**config.mk**
```make
export PLATFORM = asap7
export DESIGN_NAME = alu_sequencer_flat
export DESIGN_NICKNAME = d
export VERILOG_FILES = /design/src/rtl/alu_sequencer_if.sv /design/src/rtl/alu_sequencer.sv /design/src/flat_wrapper.sv
export SDC_FILE = /design/constraint.sdc
export NUM_CORES = 1
export LEC_CHECK = 0
export BUFFER_PORTS_ARGS = -buffer_cell BUFx2_ASAP7_75t_R
export CAP_MARGIN = 20
export CORE_UTILIZATION = 41
export CORNER = TC
export CTS_BUF_LIST = BUFx16f_ASAP7_75t_R
export DETAILED_ROUTE_END_ITERATION = 8
export PLACE_DENSITY = 0.82
export SYNTH_ARGS = -nofsm -noshare
export SYNTH_HDL_FRONTEND = slang
export SYNTH_SLANG_ARGS = --single-unit
```
**constraint.sdc**
```tcl
# times in ps, capacitances in fF
create_clock -name clk -period 310 [get_ports clk]
set_clock_uncertainty 15 [all_clocks]
set_input_delay 46.5 -clock clk [delete_from_list [all_inputs] [get_ports clk]]
set_output_delay 46.5 -clock clk [all_outputs]
set_load 1 [all_outputs]
```
**src/rtl/alu_sequencer_if.sv**
```systemverilog
// Request/response handshake bundle between the control unit (master) and alu_sequencer (slave).
interface alu_sequencer_if;
    logic       req_valid;
    logic       req_ready;
    logic [3:0] req_mode;
    logic [7:0] req_op1;
    logic [7:0] req_op2;
    logic [2:0] req_dest;
    logic       rsp_valid;
    logic       rsp_ready;
    logic [7:0] rsp_data;
    logic [2:0] rsp_dest;
    logic [3:0] rsp_flags;

    modport master (
        output req_valid, req_mode, req_op1, req_op2, req_dest, rsp_ready,
        input  req_ready, rsp_valid, rsp_data, rsp_dest, rsp_flags
    );

    modport slave (
        input  req_valid, req_mode, req_op1, req_op2, req_dest, rsp_ready,
        output req_ready, rsp_valid, rsp_data, rsp_dest, rsp_flags
    );
endinterface

```
**src/rtl/alu_sequencer.sv**
```systemverilog
// Issues one op at a time to the combinational ALU, owns the {Z,C,S,O} status register.
// Optional STATUS_SHADOW_EN builds an interrupt shadow copy of status.
module alu_sequencer (
    input  logic                  clk,
    input  logic                  rst_n,
    alu_sequencer_if.slave        bus,
    output logic                  alu_e_o,
    output logic [3:0]            alu_mode_o,
    output logic [7:0]            alu_op1_o,
    output logic [7:0]            alu_op2_o,
    output logic [3:0]            alu_cflags_o,
    input  logic [7:0]            alu_out_i,
    input  logic [3:0]            alu_flags_i,
    output logic [3:0]            status_o,
    input  logic                  status_wr_en_i,
    input  logic [3:0]            status_wr_data_i,
    input  logic [2:0]            cond_sel_i,
    output logic                  cond_true_o,
    input  logic                  irq_enter_i,
    input  logic                  irq_return_i
);
    localparam logic [1:0] IDLE  = 2'd0;
    localparam logic [1:0] DRIVE = 2'd1;
    localparam logic [1:0] RESP  = 2'd2;

    logic [1:0] state_q, state_d;
    logic [3:0] mode_q;
    logic [7:0] op1_q, op2_q;
    logic [2:0] dest_q;
    logic [7:0] data_q;
    logic [3:0] rflags_q;
    logic [3:0] status_q, status_d;
    logic       arith;

    always_comb begin
        state_d = state_q;
        case (state_q)
            IDLE:    if (bus.req_valid) state_d = DRIVE;
            DRIVE:   state_d = RESP;
            RESP:    if (bus.rsp_ready) state_d = IDLE;
            default: state_d = IDLE;
        endcase
    end

    always_comb begin
        case (mode_q)
            4'b0000, 4'b0001, 4'b0111, 4'b1000, 4'b1001, 4'b1111: arith = 1'b1;
            default:                                              arith = 1'b0;
        endcase
    end

`ifdef STATUS_SHADOW_EN
    logic [3:0] shadow_q;

    always_ff @(posedge clk or negedge rst_n) begin
        if (!rst_n)
            shadow_q <= 4'd0;
        else if (irq_enter_i && !irq_return_i)
            shadow_q <= status_q;
    end
`else
    logic unused_irq;
    assign unused_irq = irq_enter_i ^ irq_return_i;
`endif

    // Lowest priority first so later assignments win: capture, direct load, restore.
    always_comb begin
        status_d = status_q;
        if (state_q == DRIVE)
            status_d = arith ? alu_flags_i
                             : {alu_flags_i[3], status_q[2], alu_flags_i[1], status_q[0]};
        if (status_wr_en_i)
            status_d = status_wr_data_i;
`ifdef STATUS_SHADOW_EN
        if (irq_return_i)
            status_d = shadow_q;
`endif
    end

    always_ff @(posedge clk or negedge rst_n) begin
        if (!rst_n) begin
            state_q  <= IDLE;
            mode_q   <= 4'd0;
            op1_q    <= 8'd0;
            op2_q    <= 8'd0;
            dest_q   <= 3'd0;
            data_q   <= 8'd0;
            rflags_q <= 4'd0;
            status_q <= 4'd0;
        end else begin
            state_q  <= state_d;
            status_q <= status_d;
            if (state_q == IDLE && bus.req_valid) begin
                mode_q <= bus.req_mode;
                op1_q  <= bus.req_op1;
                op2_q  <= bus.req_op2;
                dest_q <= bus.req_dest;
            end
            if (state_q == DRIVE) begin
                data_q   <= alu_out_i;
                rflags_q <= alu_flags_i;
            end
        end
    end

    always_comb begin
        case (cond_sel_i)
            3'b000:  cond_true_o = 1'b1;
            3'b001:  cond_true_o = status_q[3];
            3'b010:  cond_true_o = !status_q[3];
            3'b011:  cond_true_o = status_q[2];
            3'b100:  cond_true_o = !status_q[2];
            3'b101:  cond_true_o = status_q[1];
            3'b110:  cond_true_o = status_q[0];
            default: cond_true_o = status_q[1] ^ status_q[0];
        endcase
    end

    assign bus.req_ready = (state_q == IDLE);
    assign bus.rsp_valid = (state_q == RESP);
    assign bus.rsp_data  = data_q;
    assign bus.rsp_dest  = dest_q;
    assign bus.rsp_flags = rflags_q;
    assign alu_e_o       = (state_q == DRIVE);
    assign alu_mode_o    = mode_q;
    assign alu_op1_o     = op1_q;
    assign alu_op2_o     = op2_q;
    assign alu_cflags_o  = status_q;
    assign status_o      = status_q;
endmodule
```
**src/flat_wrapper.sv**
```systemverilog
// flat-port wrapper written by rule: the top's interface ports become plain ports
module alu_sequencer_flat 
  (clk, rst_n, alu_e_o, alu_mode_o, alu_op1_o, alu_op2_o, alu_cflags_o, alu_out_i, alu_flags_i, status_o, status_wr_en_i, status_wr_data_i, cond_sel_i, cond_true_o, irq_enter_i, irq_return_i, bus_req_valid, bus_req_mode, bus_req_op1, bus_req_op2, bus_req_dest, bus_rsp_ready, bus_req_ready, bus_rsp_valid, bus_rsp_data, bus_rsp_dest, bus_rsp_flags);
  alu_sequencer_if bus_i ();
  input  logic clk;
  input  logic rst_n;
  output logic alu_e_o;
  output logic [3:0] alu_mode_o;
  output logic [7:0] alu_op1_o;
  output logic [7:0] alu_op2_o;
  output logic [3:0] alu_cflags_o;
  input  logic [7:0] alu_out_i;
  input  logic [3:0] alu_flags_i;
  output logic [3:0] status_o;
  input  logic status_wr_en_i;
  input  logic [3:0] status_wr_data_i;
  input  logic [2:0] cond_sel_i;
  output logic cond_true_o;
  input  logic irq_enter_i;
  input  logic irq_return_i;
  input wire logic [$bits(bus_i.req_valid)-1:0] bus_req_valid;
  input wire logic [$bits(bus_i.req_mode)-1:0] bus_req_mode;
  input wire logic [$bits(bus_i.req_op1)-1:0] bus_req_op1;
  input wire logic [$bits(bus_i.req_op2)-1:0] bus_req_op2;
  input wire logic [$bits(bus_i.req_dest)-1:0] bus_req_dest;
  input wire logic [$bits(bus_i.rsp_ready)-1:0] bus_rsp_ready;
  output wire logic [$bits(bus_i.req_ready)-1:0] bus_req_ready;
  output wire logic [$bits(bus_i.rsp_valid)-1:0] bus_rsp_valid;
  output wire logic [$bits(bus_i.rsp_data)-1:0] bus_rsp_data;
  output wire logic [$bits(bus_i.rsp_dest)-1:0] bus_rsp_dest;
  output wire logic [$bits(bus_i.rsp_flags)-1:0] bus_rsp_flags;
  assign bus_i.req_valid = bus_req_valid;
  assign bus_i.req_mode = bus_req_mode;
  assign bus_i.req_op1 = bus_req_op1;
  assign bus_i.req_op2 = bus_req_op2;
  assign bus_i.req_dest = bus_req_dest;
  assign bus_i.rsp_ready = bus_rsp_ready;
  assign bus_req_ready = bus_i.req_ready;
  assign bus_rsp_valid = bus_i.rsp_valid;
  assign bus_rsp_data = bus_i.rsp_data;
  assign bus_rsp_dest = bus_i.rsp_dest;
  assign bus_rsp_flags = bus_i.rsp_flags;
  alu_sequencer u_core (.clk(clk), .rst_n(rst_n), .bus(bus_i), .alu_e_o(alu_e_o), .alu_mode_o(alu_mode_o), .alu_op1_o(alu_op1_o), .alu_op2_o(alu_op2_o), .alu_cflags_o(alu_cflags_o), .alu_out_i(alu_out_i), .alu_flags_i(alu_flags_i), .status_o(status_o), .status_wr_en_i(status_wr_en_i), .status_wr_data_i(status_wr_data_i), .cond_sel_i(cond_sel_i), .cond_true_o(cond_true_o), .irq_enter_i(irq_enter_i), .irq_return_i(irq_return_i));
endmodule
```
==> results of run 1 <==
what timing repair did:
item / in CTS / in global routing
setup buffers: 0 / 2
endpoints found under the setup margin: 0 / 1
hold endpoints to repair: 0 / 0
power groups by stage:
| stage | combinational, W | sequential [W] | clock, W |
|---|---|---|---|
| 6_report | 0.000351 | 0.000311 | 0.000174 |
| 5_1_grt | 0.000374 | 0.000317 | 0.000181 |
| 4_1_cts | 0.000351 | 0.000312 | 0.000176 |
| 3_5_place_dp | 0.000351 | 0.000314 | 0 |
| 3_3_place_gp | 0.000346 | 0.000313 | 0 |
| 2_1_floorplan | 0.000254 | 0.000310 | 0 |
layout make-up:
class / count / area [µm²]
Fill cell: 397 / 27.9
Sequential cell: 41 / 15.5
Multi-Input combinational cell: 97 / 9.37
Timing Repair Buffer: 96 / 7.04
Inverter: 49 / 2.20
Tie cell: 41 / 1.79
Tap cell: 60 / 1.75
Clock buffer: 5 / 1.60
Clock inverter: 3 / 0.160
state kept, by name (all words and copies together) (netlist names):
register	flops
u_core.bus.rsp_flags	4
u_core.alu_op1_o	8
u_core.alu_op2_o	8
u_core.bus.rsp_dest	3
u_core.alu_cflags_o	4
u_core.alu_mode_o	4
u_core.state_q	2
u_core.bus.rsp_data	8
metal layers:
metal / vias up / GRT usage / wire (µm) / part of all wire
M1: 835 / - / - / -
M2: 1044 / 0.129 / 204 / 0.37
M3: 128 / 0.125 / 245 / 0.44
M4: 46 / 0.0348 / 61 / 0.11
M5: 0 / 0.0323 / 41 / 0.074
M6: 0 / 0 / 0 / 0
M7: - / 0 / 0 / 0
through the flow:
step	power (W)	setup slack (ps)
after floorplan	0.000564	81.2
after global placement	0.000660	45.9
after detailed placement	0.000665	44.0
after CTS	0.000840	2.42
after global routing	0.000872	4.40
final	0.000836	15.9
cells by family after synthesis:
family,after synthesis,synth area share
simple gates,45,0.144
buf+inv,61,0.125
compound gates,52,0.184
flops,41,0.545
other cells,1,0.00153
placed cells by master, fill, tap and decap left out:
cell / netlist / layout
NOR2x1: 23 / 23
DFFASRHQNx1: 41 / 41
INVx1: 45 / 46
OA21x2: 5 / 5
NAND2x1: 1 / 1
INVx2: 4 / 6
AOI21x1: 3 / 3
OAI21x1: 2 / 2
BUFx2: 6 / 93
AO21x2: 10 / 10
BUFx16f: 0 / 5
AOI211x1: 1 / 1
AND3x1: 11 / 11
OR3x1: 5 / 5
OA211x2: 5 / 5
NAND2x2: 1 / 1
AND3x4: 1 / 1
BUFx3: 3 / 3
OAI22x1: 2 / 2
TIEHIx1: 1 / 41
AND2x2: 3 / 3
AO21x1: 24 / 24
worst paths after layout:
check	from	to
worst min-delay path	status_wr_data_i[3]	u_core.alu_cflags_o[3]
worst max register to register	u_core.state_q[0]	u_core.alu_cflags_o[3]
max in group asynchronous	rst_n	u_core.bus.rsp_data[6]
worst max-delay path	u_core.state_q[0]	alu_e_o
worst min register to register	u_core.bus.rsp_flags[3]	u_core.bus.rsp_flags[3]
min in group asynchronous	rst_n	u_core.alu_op1_o[6]
critical path: stages, from the launching register on:
cell and delay, ps:
DFFASRHQNx1 78, INVx2 35, NAND2x2 33, INVx2 20, BUFx2 25
==> metrics.txt, run 1 <==
I/O Buffers=93; fin nets=380; # Max-Cap Violations=0; gr usage total=0.0651; DRT iter0 DRCs=44; Fin. Hold Viols=0; top cells by area, synth=DFFASRHQNx1 (54%), AO21x1 (7.4%), NOR2x1 (7.1%); Hold Path Depth=3; Leak=25.6 nW; register bit count reported by yosys=41; final core occ=0.586; Layout area overhead=38.3%; NetSw=0.000277 W; DP Wirelength=439 µm; Pre-Repair DR Iteration Count=2; share of power burned in registers=0.372; DP Cell Count=382; max-slew violation count=0; status=finished, final reports clean; routed length per instance=1.41 µm; Starting Density=0.424; final setup TNS=0 ps; Max FO, Critical Path=11; vias in the first global route=2135; Syn Area/Cell=0.143 µm²; clk root buf=BUFx16f; Synth async-reset ratio=1.00; Internal Power=0.000559 W; Ports=96; diode count=0; HP Class=in2reg; Power Density=21200 mW/mm²; H-Tree Level Count=2; Detailed Route WL=552 µm; required time worst endpoint=249 ps; Yosys cell types=23; Design Area, Final=39.5 µm²; Yosys top cell area share=0.545; most numerous cell in the Yosys netlist=INVx1; Placer Congestion=0.543; placed inst area=37.5 µm²; final setup violating endpoints=0; RSZ-0062 raised after global routing=no; Die Span Y=10.3 µm; clock transition at the registers of the reported paths=10 ps; Hold-fix buffers, CTS=0; row cnt=30; antenna viol nets, final=0; CTS tree=done; Clk Latency, worst-skew pair=39 ps; clock network power share=0.208; Comb pwr share=0.420; f_max=3400 MHz; post-layout min period=294 ps; via count=2053; CP Data Arrival Time=233 ps; Top FF cell, synth=DFFASRHQNx1; max_slew headroom=0.435; most frequent cells after synthesis=INVx1 (45), DFFASRHQNx1 (41), AO21x1 (24); Core Area=67.4 µm²; clock sink total=41; Cells after Synth=200; Worst Hold Slack=11.8 ps; register area share after synthesis=0.545; worst IR drop on VDD=4530 µV; largest net degree at the start of global routing=48; Net Sw Frac=0.331; total CTS buffers=5; share of cells above drive strength 1=0.398; Ys Warns=1; post-cts repair resize count=0; Yosys top cell by area=DFFASRHQNx1; full die area=107 µm²; R2R cell count=5; worst-margin pin slew=181 ps; global-route wire length before repair=904 µm; Residual DRC=0; crit share post-route=0.949; CP endpoint kind=output port; Horiz. Die Dim=10.3 µm; DR vias/cell=5.24; Crit Path Class=reg2out; R2R setup slack=60 ps; Mapped Area=28.5 µm²; Max clock buf depth=2; fin cells=392; crit start category=flip-flop; GR Overflow Total=0
(Power assumes the default switching activity.)
==> run 2, diff against run 1 <==
--- a/config.mk
+++ b/config.mk
@@ -5,6 +5,7 @@
 export SDC_FILE = /design/constraint.sdc
 export NUM_CORES = 1
 export LEC_CHECK = 0
+export ABC_AREA = 1
 export BUFFER_PORTS_ARGS = -buffer_cell BUFx2_ASAP7_75t_R
 export CAP_MARGIN = 20
 export CORE_UTILIZATION = 41
==> run 2 against run 1 <==
Against the previous run: total power up 2.2%; hold slack better by 0.35 ps; routed wire length up 2.4%; final cell count up 2.6%; sequential power up 3%; critical path type unchanged.
==> metrics.txt, run 2 <==
Comb pwr share=0.415 (-0.005); clock transition at the registers of the reported paths=12 ps (+2 ps); Worst Hold Slack=12.1 ps (+0.345 ps); Fin. Hold Viols=0 (unchanged); CP Data Arrival Time=213 ps (-19 ps); Ys Warns=1 (unchanged); most numerous cell in the Yosys netlist=INVx1; Power Density=21300 mW/mm² (+0.42%); routed length per instance=1.41 µm (-0.19%); Core Area=71.0 µm² (+5.3%); Yosys top cell by area=DFFASRHQNx1; Top FF cell, synth=DFFASRHQNx1; Max FO, Critical Path=17 (+6); Layout area overhead=35.0%; total CTS buffers=5 (unchanged); crit start category=flip-flop; NetSw=0.000293 W (+6.0%); Pre-Repair DR Iteration Count=4 (+2); Leak=25.4 nW (-0.78%); Post-CTS Setup Inserts=0 (unchanged); register bit count reported by yosys=41 (unchanged); Yosys top cell area share=0.522 (-0.0224); Synth async-reset ratio=1.00 (unchanged); vias in the first global route=2155 (+0.94%); CP max stage cell=DFFASRHQNx1; commonest non-fill, non-tap cell in the layout=BUFx2; crit share post-route=0.886 (-0.0626); row cnt=31 (+3.3%); most frequent cells in the layout=BUFx2 (93), INVx1 (43), DFFASRHQNx1 (41), TIEHIx1 (41), NOR2x1 (40); Cells after Synth=212 (+6.0%); Syn Area/Cell=0.140 µm² (-1.6%); Net Sw Frac=0.343 (+0.0121); antenna viol nets, final=0 (unchanged); clock network power share=0.209 (about the same); Yosys cell types=21 (-8.7%); largest net degree at the start of global routing=48 (unchanged); top cells by area, synth=DFFASRHQNx1 (52%), NOR2x1 (12%), AO21x1 (8.8%); Placer Congestion=0.531 (-2.2%); gr usage total=0.0666 (+0.00151); Design Area, Final=40.2 µm² (+1.8%); CP endpoint kind=output port; post-cts repair resize count=0 (unchanged); Detailed Route WL=565 µm (+2.4%); clock sink total=41 (unchanged); required time worst endpoint=249 ps (about the same); Crit Path Class=reg2out; placed inst area=38.4 µm² (+2.3%); Max clock buf depth=2 (unchanged); Horiz. Die Dim=10.5 µm (+1.7%); RSZ-0062 raised after global routing=no; share of power burned in registers=0.376 (+0.004); share of cells above drive strength 1=0.368 (-0.0299); final setup violating endpoints=0 (unchanged); I/O Buffers=93 (unchanged); post-layout min period=275 ps (-19.4 ps); Die Span Y=10.5 µm (+1.7%); clk root buf=BUFx16f; full die area=111 µm² (+3.5%); Starting Density=0.419 (-0.00423); CTS tree=done; worst IR drop on VDD=5610 µV (+24%); crit-path max cell delay=69 ps (-10 ps); max-slew violation count=0 (unchanged); via count=2071 (+0.88%); Hold-fix buffers, CTS=0 (unchanged); fillers=417 (+5.0%); DR vias/cell=5.15 (-1.6%); crit-path cells=INVx2 > AND2x2 > BUFx2; worst-margin pin slew=175 ps (-5.48 ps); H-Tree Level Count=2 (unchanged); f_max=3640 MHz (+7.1%); Clk Latency, worst-skew pair=40 ps (about the same); Internal Power=0.000562 W (+0.39%); status=finished, final reports clean; most frequent cells after synthesis=INVx1 (43), DFFASRHQNx1 (41), NOR2x1 (40); DP Wirelength=454 µm (+3.3%); Residual DRC=0 (unchanged); fin nets=388 (+2.1%); Mapped Area=29.8 µm² (+4.3%); final setup TNS=0 ps (unchanged); Ports=96 (unchanged); final core occ=0.566 (-0.0197); HP Class=in2reg; GR Overflow Total=0 (unchanged); # Max-Cap Violations=0 (unchanged); diode count=0 (unchanged); register area share after synthesis=0.522 (-0.0224); max_slew headroom=0.452 (+0.0171); DRT iter0 DRCs=59 (+34%); global-route wire length before repair=955 µm (+5.6%)
## run 2: critical path: cells and delay by family (launching register included)
kind,cells,cell delay (ps)
buffers and inverters,2,51
flip-flops,1,69
AND/OR/NAND/NOR,1,51
## run 2: cell type report
cell class / instances / area (µm²) / area share
clock inverter: 3 / 0.204 / 0.00508
clock buffer: 5 / 1.60 / 0.0399
inverter: 44 / 1.94 / 0.0483
tie: 41 / 1.79 / 0.0446
multi-input combinational: 112 / 10.4 / 0.259
sequential: 41 / 15.5 / 0.387
tap: 62 / 1.81 / 0.0450
timing repair buffer: 94 / 6.87 / 0.171
## run 2: stage by stage
stage / cells / power (W) / worst slack (ps)
floorplan: 252 / 0.000592 / 94.9
global placement: 394 / 0.000675 / 71.5
detailed placement: 394 / 0.000682 / 67.7
CTS: 402 / 0.000862 / 35.3
global route: 402 / 0.000891 / 26.9
finish: 402 / 0.000855 / 35.3
## run 2: cell families after synthesis
logic type                after synthesis  share of synthesized area
xor gates and xnor gates                1                    0.00539
AOI/OAI and AO/OA                      48                      0.153
DFF                                    41                      0.522
buffers and inverters                  58                      0.126
and+or+nand+nor                        63                      0.192
other                                   1                    0.00147
## run 2: power by group through the flow
stage	Combinational (W)	Sequential, W	Clock [W]
floorplan	0.000279	0.000313	0
global placement	0.000353	0.000322	0
detailed placement	0.000358	0.000324	0
CTS	0.000359	0.000322	0.000180
global route	0.000379	0.000327	0.000185
finish	0.000355	0.000321	0.000179
## run 2: worst paths after layout
path / startpoint / to / slack, ps / depth (start not counted)
min reg2reg: u_core.alu_cflags_o[0] / u_core.alu_cflags_o[0] / 58 / 3
max in group asynchronous: rst_n / u_core.bus.rsp_data[3] / 220 / 1
min in group asynchronous: rst_n / u_core.alu_op2_o[1] / 23 / 1
max reg2reg: u_core.state_q[0] / u_core.bus.rsp_data[5] / 66 / 5
max: u_core.state_q[0] / alu_e_o / 35 / 3
min: bus_req_op2[7] / u_core.alu_op2_o[7] / 12 / 2
## run 2: routing by layer
metal | vias up | track usage | wire (µm) | share of wire
M2 | 1052 | 0.130 | 194 | 0.34
M7 | - | 0 | 0 | 0
M5 | 0 | 0.0432 | 60 | 0.11
M6 | 0 | 0 | 0 | 0
M4 | 58 | 0.0279 | 50 | 0.088
M3 | 120 | 0.128 | 259 | 0.46
M1 | 841 | - | - | -
==> run 3, diff against run 2 <==
--- a/config.mk
+++ b/config.mk
@@ -12,7 +12,7 @@
 export CORNER = TC
 export CTS_BUF_LIST = BUFx16f_ASAP7_75t_R
 export DETAILED_ROUTE_END_ITERATION = 8
-export PLACE_DENSITY = 0.82
+export PLACE_DENSITY = 0.7
 export SYNTH_ARGS = -nofsm -noshare
 export SYNTH_HDL_FRONTEND = slang
 export SYNTH_SLANG_ARGS = --single-unit
==> run 3 against run 2 <==
Against the previous run: die area stayed put; via count up 0.53%; clock power about the same; sequential cell count unchanged; sequential share of layout area decreased by 0.070 points; total power is 0.14% higher; global-route usage shrank 0.20 points; final cell count is the same; non-clock buffer count did not move; first-iteration DRC count shrank 42%; hold slack about the same; fmax decreased by 2.9%; highest routed layer unchanged.
==> metrics.txt, run 3 (synthesis gave the netlist of run 2 again) <==
status=finished, final reports clean; Post-CTS Setup Inserts=0 (unchanged); Max clock buf depth=2 (unchanged); diode count=0 (unchanged); gr usage total=0.0646 (-0.00201); Power Total=0.000856 W (+0.14%); clock transition at the registers of the reported paths=12 ps (about the same); GR Overflow Total=0 (unchanged); vias in the first global route=2120 (-1.6%); I/O Buffers=93 (unchanged); register area=15.5 µm² (unchanged); DP Wirelength=442 µm (-2.6%); dpl ws=69.6 ps (+1.94 ps); crit share post-route=0.913 (+0.0269); most frequent cells in the layout=BUFx2 (93), INVx1 (43), DFFASRHQNx1 (41), TIEHIx1 (41), NOR2x1 (40); RSZ-0062 raised after global routing=no; commonest non-fill, non-tap cell in the layout=BUFx2; fin nets=388 (unchanged); Clk Latency, worst-skew pair=40 ps (about the same); Horiz. Die Dim=10.5 µm (unchanged); # Max-Cap Violations=0 (unchanged); CP Data Arrival Time=222 ps (+8 ps); Residual DRC=0 (unchanged); f_max=3530 MHz (-2.9%); required time worst endpoint=249 ps (about the same); M3 WL=253 µm (-2.3%); antenna viol nets, final=0 (unchanged); multi-input combinational cell area=10.4 µm² (unchanged); largest net degree at the start of global routing=48 (unchanged); crit start category=flip-flop; Die Span Y=10.5 µm (unchanged); via count=2082 (+0.53%); row cnt=31 (unchanged); Hold-fix buffers, CTS=0 (unchanged); clock sink total=41 (unchanged); CP endpoint kind=output port; worst IR drop on VDD=5620 µV (+0.26%); Starting Density=0.419 (unchanged); Pre-Repair DR Iteration Count=3 (-1); Max FO, Critical Path=20 (+3); Detailed Route WL=556 µm (-1.6%); DR vias/cell=5.18 (+0.53%); Leak=25.6 nW (+0.64%); M4 Wirelength=53 µm (+6.0%); setup slack after layout=27.0 ps (-8.35 ps); share of cells above drive strength 1=0.368 (unchanged); max_slew headroom=0.441 (-0.0110); DRT iter0 DRCs=34 (-42%); Ports=96 (unchanged); HP Class=in2reg; routed length per instance=1.38 µm (-1.6%); Layout area overhead=35.3%; Power Density=21300 mW/mm² (about the same); fillers=429 (+2.9%); post-cts repair resize count=0 (unchanged); final setup TNS=0 ps (unchanged); Placer Congestion=0.529 (-0.28%); max-slew violation count=0 (unchanged); final setup violating endpoints=0 (unchanged); final core occ=0.567 (+0.00103); global-route wire length before repair=922 µm (-3.5%); Routed M2 length=186 µm (-4.1%); worst-margin pin slew=179 ps (+3.52 ps); CTS tree=done; H-Tree Level Count=2 (unchanged); Core Area=71.0 µm² (unchanged); Fin. Hold Viols=0 (unchanged); post-layout min period=283 ps (+8.35 ps); full die area=111 µm² (unchanged); clk root buf=BUFx16f; Crit Path Class=reg2out; total CTS buffers=5 (unchanged)
run 3: cell types whose count changed in the layout (fill, tap and decap cells not counted):
cell / change
INVx4: +1
INVx3: -1
BUFx6f: +1
BUFx3: -1
run 3: layout make-up:
type / instances / area share
Tap cell: 62 / 0.0449
Clock buffer: 5 / 0.0398
Timing Repair Buffer: 94 / 0.172
Sequential cell: 41 / 0.386
Tie cell: 41 / 0.0445
Multi-Input combinational cell: 112 / 0.259
Inverter: 44 / 0.0482
Clock inverter: 3 / 0.00543
run 3: worst paths after layout:
| kind | to | slack (ps) | startpoint | depth (start not counted) |
|---|---|---|---|---|
| worst max register to register | u_core.alu_op1_o[6] | 70 | u_core.state_q[1] | 3 |
| worst min register to register | u_core.alu_cflags_o[0] | 58 | u_core.alu_cflags_o[0] | 3 |
| worst min-delay path | u_core.alu_op1_o[7] | 12 | bus_req_op1[7] | 2 |
| min in group asynchronous | u_core.bus.rsp_data[3] | 25 | rst_n | 1 |
| worst max-delay path | alu_e_o | 27 | u_core.state_q[0] | 3 |
| max in group asynchronous | u_core.alu_cflags_o[2] | 219 | rst_n | 1 |
run 3: metal layers:
metal / vias up / global-route usage / part of all wire
M3: 125 / 0.125 / 0.46
M6: 0 / 0 / 0
M2: 1050 / 0.118 / 0.33
M5: 0 / 0.0467 / 0.11
M7: - / 0 / 0
M1: 841 / - / -
M4: 66 / 0.0309 / 0.095
run 3: worst max-delay path: stages (launching register included):
cell         delay [ps]
DFFASRHQNx1          69
INVx2                19
AND2x2               57
BUFx2                35
run 3: through the flow:
step	cells	area (µm²)	hold slack [ps]
floorplan	252	31.5	10.3
global placement	394	38.4	56.0
detailed placement	394	38.4	56.3
CTS	402	40.3	12.0
global route	402	40.3	11.3
finish	402	40.3	12.1
run 3: power by group:
part	internal [W]	switching, W	leakage [nW]
clock network	0.000115	0.0000647	2.79
registers	0.000259	0.0000613	6.98
logic	0.000189	0.000167	15.8
